`config.mk`:
```
export PLATFORM = ihp-sg13g2
export DESIGN_NAME = mod_instr_fetch
export DESIGN_NICKNAME = d
export VERILOG_FILES = /design/src/rtl/mod_instr_fetch.sv
export SDC_FILE = /design/constraint.sdc
export NUM_CORES = 1
export LEC_CHECK = 0
export BUFFER_PORTS_ARGS = -buffer_cell sg13g2_buf_2
export CORE_MARGIN = 22
export CORE_UTILIZATION = 54
export DETAILED_ROUTE_END_ITERATION = 10
export HOLD_SLACK_MARGIN = 0.15
export PLACE_DENSITY = 0.83
export SLEW_MARGIN = 20
export SYNTH_ARGS = -nofsm -noshare
export SYNTH_HDL_FRONTEND = slang
export SYNTH_SLANG_ARGS = --single-unit
```
`constraint.sdc`:
```
create_clock -name clk -period 3.2 [get_ports clk]
set_input_delay 0.64 -clock clk [delete_from_list [all_inputs] [get_ports clk]]
set_output_delay 0.64 -clock clk [all_outputs]
set_load 0.005 [all_outputs]
```
`src/rtl/mod_instr_fetch.sv`:
```
// mod_instr_fetch: single-issue fetch stage with PC, instruction register and next-PC selection.
module mod_instr_fetch #(
  parameter logic [31:0] RESET_PC = 32'h0000_0000
) (
  input  logic        clk,
  input  logic        rst_n,
  output logic        imem_req,
  output logic [31:0] imem_addr,
  input  logic        imem_ack,
  input  logic [31:0] imem_rdata,
  input  logic        stall,
  input  logic        branch,
  input  logic        jump,
  input  logic        zero,
  output logic        instr_valid,
  output logic [31:0] instr,
  output logic [5:0]  opcode,
  output logic [5:0]  funct,
  output logic [4:0]  rs,
  output logic [4:0]  rt,
  output logic [4:0]  rd,
  output logic [31:0] imm_sext,
  output logic [31:0] pc,
  output logic [31:0] pc_plus4,
  output logic [31:0] instr_count
);
  typedef enum logic [1:0] {IDLE, FETCH, ISSUE} state_t;
  localparam logic [31:0] PC0 = RESET_PC & ~32'd3;
  state_t state;
  logic [31:0] next_pc;
  assign opcode    = instr[31:26];
  assign funct     = instr[5:0];
  assign rs        = instr[25:21];
  assign rt        = instr[20:16];
  assign rd        = instr[15:11];
  assign imm_sext  = {{16{instr[15]}}, instr[15:0]};
  assign pc_plus4  = pc + 32'd4;
  assign imem_addr = pc;
  // jump outranks a taken branch
  assign next_pc = jump ? {pc_plus4[31:28], instr[25:0], 2'b00} :
                   (branch && zero) ? pc_plus4 + {imm_sext[29:0], 2'b00} : pc_plus4;
  always_ff @(posedge clk or negedge rst_n) begin
    if (!rst_n) begin
      state       <= IDLE;
      pc          <= PC0;
      instr       <= '0;
      instr_count <= '0;
      imem_req    <= 1'b0;
      instr_valid <= 1'b0;
    end else begin
      case (state)
        IDLE: begin
          state    <= FETCH;
          imem_req <= 1'b1;
        end
        FETCH: if (imem_ack) begin
          instr       <= imem_rdata;
          state       <= ISSUE;
          imem_req    <= 1'b0;
          instr_valid <= 1'b1;
        end
        ISSUE: if (!stall) begin
          pc          <= next_pc;
          instr_count <= instr_count + 32'd1;
          state       <= FETCH;
          imem_req    <= 1'b1;
          instr_valid <= 1'b0;
        end
        default: begin
          state       <= IDLE;
          imem_req    <= 1'b0;
          instr_valid <= 1'b0;
        end
      endcase
    end
  end
endmodule

```
==> results of run 1 <==
per-layer routing:
| metal | vias up | part of all wire [%] | routed length, microns |
|---|---|---|---|
| Metal1 | 3676 | - | - |
| Metal2 | 3332 | 53 | 18000 |
| Metal3 | 261 | 42 | 14300 |
| Metal4 | 4 | 4.3 | 1440 |
| Metal5 | - | 0.080 | 27 |
cell type report:
cell class,count,share of cell area (%)
Clock inverter,15,0.515
Sequential cell,97,30.0
Clock buffer,17,4.73
Inverter,45,1.56
Timing Repair Buffer,348,18.9
Multi-Input combinational cell,643,44.1
Tie cell,6,0.275
stage by stage:
| step | instances | hold slack [ns] | util (%) |
|---|---|---|---|
| after global placement | 1136 | 0.273 | 61.4 |
| after floorplan | 972 | 0.268 | - |
| after global routing | 1171 | 0.307 | 65.0 |
| after detailed placement | 1136 | 0.277 | 61.4 |
| final | 1171 | 0.289 | 65.0 |
| after CTS | 1168 | 0.291 | 64.8 |
placed cells by master (no fill, tap or decap), drive strengths merged, types with 13 or more instances in the layout:
| cell type | netlist | routed |
|---|---|---|
| a21o | 19 | 19 |
| a21oi | 36 | 36 |
| a22oi | 21 | 21 |
| and2 | 24 | 24 |
| and3 | 13 | 13 |
| buf | 181 | 365 |
| dfrbpq | 97 | 97 |
| inv | 45 | 60 |
| mux2 | 55 | 55 |
| nand2 | 79 | 79 |
| nand3 | 55 | 55 |
| nand4 | 37 | 37 |
| nor2 | 52 | 52 |
| nor3 | 22 | 22 |
| nor4 | 17 | 17 |
| o21ai | 77 | 77 |
| xnor2 | 56 | 56 |
| xor2 | 20 | 20 |
kinds of logic (layout without fill, tap and decap cells):
kind of cell / Yosys count / count (layout) / share of synthesized area [%]
other: 1 / 6 / 0.0541
multiplexers: 55 / 55 / 7.43
AO/OA/AOI/OAI: 163 / 163 / 12.3
buffers and inverters: 226 / 425 / 12.6
AND/OR/NAND/NOR: 349 / 349 / 24.0
XOR/XNOR: 76 / 76 / 8.22
flip-flops: 97 / 97 / 35.4
timing repair:
item / CTS / global route
endpoints found under the setup margin: 0 / 4
hold endpoints to repair: 0 / 0
hold buffers: 0 / 0
resized for setup: 0 / 1
setup buffers: 0 / 3
flip-flops by register name, summed over array words and instances (netlist names):
signal and flops:
instr_count 32, instr 32, state 2, instr_valid 1
imem_addr 30
critical path: cells and delay by family (launching register included):
| family | cells | cell delay, ns |
|---|---|---|
| flip-flops | 1 | 0.29 |
| AND/OR/NAND/NOR | 6 | 1.15 |
| XOR/XNOR | 1 | 0.13 |
| buffers and inverters | 3 | 0.41 |
worst max path at each step:
stage | startpoint | end
finish | imem_addr[8] | pc_plus4[30]
global route | imem_addr[8] | pc_plus4[30]
CTS | imem_addr[8] | pc_plus4[30]
detailed placement | imem_addr[6] | imem_addr[24]
global placement | stall | instr_count[27]
floorplan | stall | instr_count[27]
report_power, final:
group,internal (mW),switching (mW),total (mW)
logic,1.30,1.44,2.74
clock network,0.763,0.397,1.16
registers,2.14,0.334,2.48
==> reports/results.tsv, run 1 <==
metric	value	unit
I/O Buffers	253	
Setup crit start kind	flip-flop	
DR iter-0 viols	587	
# Taps	0	
r2r setup slk	0.35	ns
Tcrit/Tclk final	91.2	%
root buf cell	buf_8	
Setup Viol. Count Final	0	
worst hold start	instr_count[17]	
grt ovf	0	
Leak	639	nW
Post-synth top cells	160 x buf_1, 97 x dfrbpq_1, 79 x nand2_1, 77 x o21ai_1, 56 x xnor2_1	
# DRC	0	
Worst R2R Start	imem_addr[3]	
cells after synthesis	967	
drt via density	6.21	
clock sinks	97	
routed wire length per instance	28.8	microns
site row count	41	
Setup WS pre-CTS	0.306	ns
status	complete, but fails checks	
hold path depth	1	
global-route Metal2 utilization	28.5	%
Synth area leaders	dfrbpq_1 35%, buf_1 8.6%, mux2_1 7.4%, xnor2_1 6.1%, o21ai_1 5.2%	
I/O pins	260	
average size of a mapped cell	13.9	sq um
share of layout cells above drive strength 1	24.5	%
CTS max path bufs	2	
CP Cell Sequence	nand4_1 > buf_1 > or4_1 > nor4_2 > buf_1 > nand2_1 > nor2_1 > nand2_1 > xnor2_1 > buf_2	
die width	202	microns
post-synthesis cell area	0.0134	sq mm
initial antenna violation count	0	
area of the multi-input gates	0.00699	sq mm
synthesis warning total	1	
Max Fanout on Critical Path	8	
WP data required	2.56	ns
CP max stage cell	or4_1	
Critical Path End Type	output pin	
CTS Buf Count	17	
P per Cell Area	402	mW/mm^2
Peak VDD IR	6.39	mV
global route hottest layer	Metal2	
clk_skew	0.0172	ns
Hold/Removal Path Class	reg -> reg	
Antenna Cells	0	
global-route wire length before repair	51.4	mm
clock-pin slew on the worst setup and hold paths	0.03	ns
DP Wirelength	27.3	mm
CTS tree	built	
drt pass-1 iters	5	
vias post-DR	7273	
final setup margin	0.280	ns
Metal3 global-route usage	16.2	%
Max Cap Viol	0	
Reg-to-Reg End	imem_addr[24]	
Fillers	1245	
RD Place Congestion	0.597	
largest area contributor in the netlist	dfrbpq_1	
cells on worst reg2reg path	14	
DP Area	0.0150	sq mm
CP Class	reg -> out	
worst skew pair latency	0.31	ns
Post-Route WL	33.8	mm
GRT Util Overall	10.8	%
biggest cell delay along the critical path	0.30	ns
fin crit period	2.92	ns
area share of the largest cell type after synthesis	35.4	%
Pins Over Slew Limit	0	
critical path arrival	2.28	ns
vias in the first global route	7053	
RSZ-0062 raised after global routing	false	
Synth cell types	36	
Area growth syn-to-layout	18.1	%
Fmax	343	MHz
hold path endpoint	instr_count[17]	
Final Hold Fails	0	
relative slew slack	75.5	%
Seq cells post-synth	97	
failing checks	fanout limit	
Power, Total	6.38	mW
largest net degree at the start of global routing	17	
Final #Nets	1197	
Main synth FF type	dfrbpq_1	
Worst Tran Pin Value	0.615	ns
FF/Latch Area	0.00475	sq mm
Total Die Area	0.0407	sq mm
grt Metal4 use	0.0539	%
Initial Utilization	55.0	%
H-tree depth	4	
top-count cell post-synth	buf_1	
core area	0.0244	sq mm
TNS Setup	0	ns
fin area	0.0159	sq mm
register area share after synthesis	35.4	%
pins over their fanout limit	1	
Die Y	202	microns
antenna viol nets, final	0	
Note: power is estimated with default switching activity, not from simulation.
==> run 2, diff against run 1 <==
--- a/config.mk
+++ b/config.mk
@@ -5,9 +5,10 @@
 export SDC_FILE = /design/constraint.sdc
 export NUM_CORES = 1
 export LEC_CHECK = 0
+export ABC_AREA = 1
 export BUFFER_PORTS_ARGS = -buffer_cell sg13g2_buf_2
 export CORE_MARGIN = 22
-export CORE_UTILIZATION = 54
+export CORE_UTILIZATION = 52
 export DETAILED_ROUTE_END_ITERATION = 10
 export HOLD_SLACK_MARGIN = 0.15
 export PLACE_DENSITY = 0.83
==> run 2 against run 1 <==
  * The run ends with fanout limit, setup timing unresolved
  * Global-route usage is 0.25 points lower
  * First-iteration DRC count is 28% lower
  * Largest cell class unchanged
  * Routed wire length is 9.2% lower
  * Design area is 5.9% lower
  * Clock power hardly changed
  * Worst setup slack worse by 0.49 ns
  * Via count is 9.9% lower
==> reports/results.tsv, run 2 <==
metric	value	unit
Die Y	192	microns
Critical Path End Type	output pin	
Clock power frac	16.6	%
Top delay family on crit path	simple AND/OR/NAND/NOR gates	
synthesis warning total	1	
crit path buf inv count	4	
site row count	38	
initial antenna violation count	0	
Hold/Removal Path Class	reg -> reg	
drt pass-1 iters	5	
commonest non-fill, non-tap cells in the layout	259 x buf_2, 158 x buf_1, 103 x inv_1	
hold-fix buffer count after cts	0	
root buf cell	buf_8	
placed cell count	1036	
Fmax	293	MHz
internal power	4.47	mW
die width	192	microns
net load switching power	2.46	mW
Combinational Power Share	47.3	%
largest net degree at the start of global routing	17	
CP max stage cell	dfrbpq_2	
# DRC	0	
Synth area leaders	dfrbpq_1 42%, nand2_1 7.8%, buf_1 7.3%, xnor2_1 6.4%, nor2_1 5.3%	
clk_skew	0.0135	ns
CTS Buf Count	17	
final setup margin	-0.211	ns
post-synthesis cell area	0.0113	sq mm
Post-synth top cells	122 x nand2_1, 114 x buf_1, 97 x dfrbpq_1, 96 x inv_1, 83 x nor2_1	
status	complete, but fails checks	
DR WL Metal4	1.57	mm
CTS tree	built	
Peak VDD IR	11.1	mV
Non-Filler Instances	1172	
DP Wirelength	23.5	mm
Total Die Area	0.0367	sq mm
# Taps	0	
Fillers	1001	
largest area contributor in the netlist	dfrbpq_1	
critical path arrival	2.77	ns
register area share after synthesis	41.9	%
H-tree depth	4	
sw frac	35.5	%
Setup crit start kind	flip-flop	
Flop pwr share	36.1	%
top-count cell post-synth	nand2_1	
Final #Nets	1198	
area share of the largest cell type after synthesis	41.9	%
Synth cell types	31	
global-route wire length before repair	44.0	mm
grt ovf	0	
final hold slack	0.284	ns
WP data required	2.56	ns
pins over their fanout limit	1	
cells after synthesis	838	
GRT Util Overall	10.6	%
routed wl Metal3	12.9	mm
CTS max path bufs	2	
RSZ-0062 raised after global routing	true	
area of the multi-input gates	0.00522	sq mm
share of layout cells above drive strength 1	30.6	%
Post-Route WL	30.7	mm
CP Class	reg -> out	
Final Hold Fails	0	
Pins Over Slew Limit	0	
fin crit period	3.41	ns
drt via density	5.59	
vias in the first global route	6230	
Main synth FF type	dfrbpq_1	
I/O Buffers	253	
I/O pins	260	
biggest cell delay along the critical path	0.18	ns
routed wire length per instance	26.2	microns
Worst Tran Pin Value	0.569	ns
Max Fanout on Critical Path	2	
vias post-DR	6556	
clock-pin slew on the worst setup and hold paths	0.03	ns
clock sinks	97	
Antenna Cells	0	
core area	0.0212	sq mm
failing checks	fanout limit, setup timing	
Area growth syn-to-layout	31.6	%
Setup Viol. Count Final	10	
RD Place Congestion	0.595	
Seq cells post-synth	97	
Metal2 Routed Length	16.2	mm
post-layout util	70.5	%
Initial Utilization	53.6	%
FF/Latch Area	0.00475	sq mm
CP dominant cell by count	nor2_2	
average size of a mapped cell	13.5	sq um
TNS Setup	-0.821	ns
antenna viol nets, final	0	
DR iter-0 viols	424	
Tcrit/Tclk final	107	%
relative slew slack	77.3	%
P per Cell Area	465	mW/mm^2
Leak	501	nW
Max Cap Viol	0	
Power, Total	6.94	mW
leading cell type in the layout, fill and taps excluded	buf_2	
worst skew pair latency	0.30	ns
run 2: worst paths after layout:
path | startpoint | endpoint | slack, ns | cells after the start
max in group asynchronous | rst_n | imem_addr[11] | 1.86 | 4
worst max register to register | imem_addr[2] | imem_addr[24] | -0.11 | 36
worst max-delay path | imem_addr[2] | pc_plus4[31] | -0.21 | 27
min in group asynchronous | rst_n | instr_count[4] | 0.60 | 1
worst min-delay path | instr_count[23] | instr_count[23] | 0.28 | 1
worst min register to register | instr_count[23] | instr_count[23] | 0.28 | 1
run 2: per-layer routing:
layer   vias to the layer above  part of all wire (%)  track usage, %
Metal1                     3325                     -               -
Metal2                     2969                    53            27.3
Metal3                      258                    42            16.1
Metal4                        4                   5.1           0.257
Metal5                        -                0.0098               0
run 2: final cells by class:
type,instances,share of cell area (%)
clock buffers,17,5.02
clock inverters,15,0.547
inverters,100,3.84
multi-input cells,520,35.0
flip-flops and latches,97,31.9
tie cells,6,0.292
repair buffers,417,23.4
run 2: cells by family (layout without fill, tap and decap cells):
kind of cell    count (synthesis)  in the layout  synth area share [%]
xor+xnor                       67             67                  8.58
mux                            13             13                  2.08
compound gates                122            122                  10.8
buf+inv                       220            549                  13.6
flops                          97             97                  41.9
other cells                     1              6                0.0640
simple gates                  318            318                  23.0
run 2: through the flow:
stage / cell area [sq um] / setup WS, ns
after floorplan: 11400 / 0.00983
after global placement: 13100 / 0.103
after detailed placement: 13100 / 0.0130
after CTS: 14500 / -0.204
after global routing: 14900 / -0.490
final: 14900 / -0.211
run 2: power groups by stage:
stage	Combinational, mW	Sequential (mW)	Clock, mW
CTS	2.94	2.51	1.16
global placement	2.82	2.50	0
detailed placement	2.89	2.52	0
floorplan	1.83	2.45	0
global route	3.61	2.56	1.21
finish	3.28	2.51	1.15
run 2: worst register-to-register path: cells and delay by family (launching register included):
kind	cells	stage delay, ns
AOI/OAI and AO/OA	6	0.60
buffers and inverters	12	0.93
DFF	1	0.18
and+or+nand+nor	18	1.47
run 2: what timing repair did:
action	4_1_cts	5_1_grt
pin swaps	16	43
endpoints found under the hold margin	0	0
setup buffers	72	62
endpoints found under the setup margin	5	27
resized for setup	4	56
==> run 3, diff against run 2 <==
==> constraint.sdc (replaced) <==
create_clock -name clk -period 3.2 [get_ports clk]
set_input_delay 0.16 -clock clk [delete_from_list [all_inputs] [get_ports clk]]
set_output_delay 0.16 -clock clk [all_outputs]
set_load 0.005 [all_outputs]
==> run 3 against run 2 <==
  * Design area is 0.46% higher
  * Sequential power is essentially flat
  * Clock skew up 0.0017 ns
  * Combinational power shrank 4%
  * Highest routed layer is now Metal4
  * The flow still finishes with violations (fanout limit, setup timing)
  * Routed wire length rose by 0.28%
  * Critical path type is now reg -> reg
==> reports/results.tsv, run 3 (synthesis gave the netlist of run 2 again) <==
metric	value	unit
hold path depth	1	
die width	192	microns
Max Cap Viol	0	
fin crit period	3.28	ns
drt pass-1 iters	5	
status	complete, but fails checks	
routed wire length per instance	26.9	microns
largest net degree at the start of global routing	17	
Setup Viol. Count Final	3	
grt ovf	0	
RSZ-0062 raised after global routing	true	
Initial Utilization	53.6	%
core area	0.0212	sq mm
pins over their fanout limit	1	
worst skew pair latency	0.30	ns
failing checks	fanout limit, setup timing	
vias post-DR	6479	
GRT Util Overall	10.7	%
worst hold start	instr_count[31]	
Tcrit/Tclk final	103	%
Max Fanout on Critical Path	4	
Reg-to-Reg End	imem_addr[31]	
relative slew slack	82.4	%
CTS Buf Count	17	
Antenna Cells	0	
P per Cell Area	454	mW/mm^2
Area growth syn-to-layout	32.2	%
share of layout cells above drive strength 1	29.6	%
I/O pins	260	
CTS tree	built	
I/O Buffers	253	
clock-pin slew on the worst setup and hold paths	0.03	ns
clk_skew	0.0152	ns
Final Hold Fails	0	
drt via density	5.67	
initial antenna violation count	0	
H-tree depth	4	
Total Die Area	0.0367	sq mm
WP data required	3.37	ns
Worst R2R Start	imem_addr[2]	
DR iter-0 viols	464	
Hold/Removal Path Class	reg -> reg	
Critical Path End Type	flip-flop	
global-route wire length before repair	44.6	mm
CP Class	reg -> reg	
Post-Route WL	30.8	mm
hold path endpoint	instr_count[31]	
Worst Tran Pin Value	0.442	ns
commonest non-fill, non-tap cells in the layout	257 x buf_2, 109 x inv_1, 98 x nand2_1	
root buf cell	buf_8	
final hold slack	0.278	ns
Leak	500	nW
r2r setup slk	-0.08	ns
CTS max path bufs	2	
CP max stage cell	dfrbpq_1	
Setup crit start kind	flip-flop	
# DRC	0	
antenna viol nets, final	0	
Die Y	192	microns
CP dominant cell by count	nand2_2	
post-layout util	70.8	%
Pins Over Slew Limit	0	
TNS Setup	-0.130	ns
biggest cell delay along the critical path	0.18	ns
DP Wirelength	23.2	mm
vias in the first global route	6273	
Peak VDD IR	8.17	mV
critical path arrival	3.45	ns
leading cell type in the layout, fill and taps excluded	buf_2	
Fmax	305	MHz
cells on worst reg2reg path	33	
final setup margin	-0.0828	ns
RD Place Congestion	0.598	
clock sinks	97	
site row count	38	
Power, Total	6.81	mW
Final #Nets	1169	
# Taps	0	
## run 3: report_power, final
part | internal [mW] | total [mW] | switching [mW]
Sequential | 2.21 | 2.51 | 0.305
Clock | 0.762 | 1.15 | 0.388
Combinational | 1.44 | 3.15 | 1.71
Total | 4.41 | 6.81 | 2.40
## run 3: worst max-delay path by stage
stage                             from       endpoint  slack (ns)  cells past startpoint
after global routing      imem_addr[2]  imem_addr[31]       -0.34                     33
after global placement    imem_addr[4]  imem_addr[31]        0.09                     33
after detailed placement  imem_addr[4]  imem_addr[31]       -0.12                     33
after CTS                 imem_addr[4]   pc_plus4[31]        0.02                     27
final                     imem_addr[2]  imem_addr[31]       -0.08                     33
after floorplan           imem_addr[2]  imem_addr[31]        0.04                     34
## run 3: through the flow
| step | area, sq um | setup slack, ns | std cells |
|---|---|---|---|
| after floorplan | 11400 | 0.0369 | 843 |
| after global placement | 13100 | 0.0890 | 1033 |
| after detailed placement | 13100 | -0.118 | 1033 |
| after CTS | 14600 | 0.0192 | 1114 |
| after global routing | 15000 | -0.338 | 1143 |
| final | 15000 | -0.0828 | 1143 |
## run 3: routing by layer
layer   vias up  global-route usage (%)  routed length (microns)
Metal1     3263                       -                        -
Metal2     2991                    28.0                    16500
Metal3      225                    16.0                    12800
Metal4        0                   0.233                     1460
Metal5        -                       0                        0
## run 3: final cells by class
class                           count  area [sq um]
Clock buffer                       17           749
Sequential cell                    97          4750
Fill cell                         999          6180
Inverter                          100           562
Timing Repair Buffer              388          3620
Multi-Input combinational cell    520          5180
Clock inverter                     15          81.6
Tie cell                            6          43.5
## run 3: timing repair
action | in CTS | in global routing
hold buffers | 37 | 0
setup buffers | 12 | 32
gates resized for setup | 3 | 38
endpoints found under the hold margin | 39 | 0
endpoints found under the setup margin | 4 | 14
pin swaps | 7 | 35
## run 3: worst max-delay path, delay by kind of cell, from the launching register on
kind	cells	cell delay, ns
xor gates and xnor gates	2	0.30
buffers and inverters	1	0.07
DFF	1	0.18
and+or+nand+nor	30	2.62
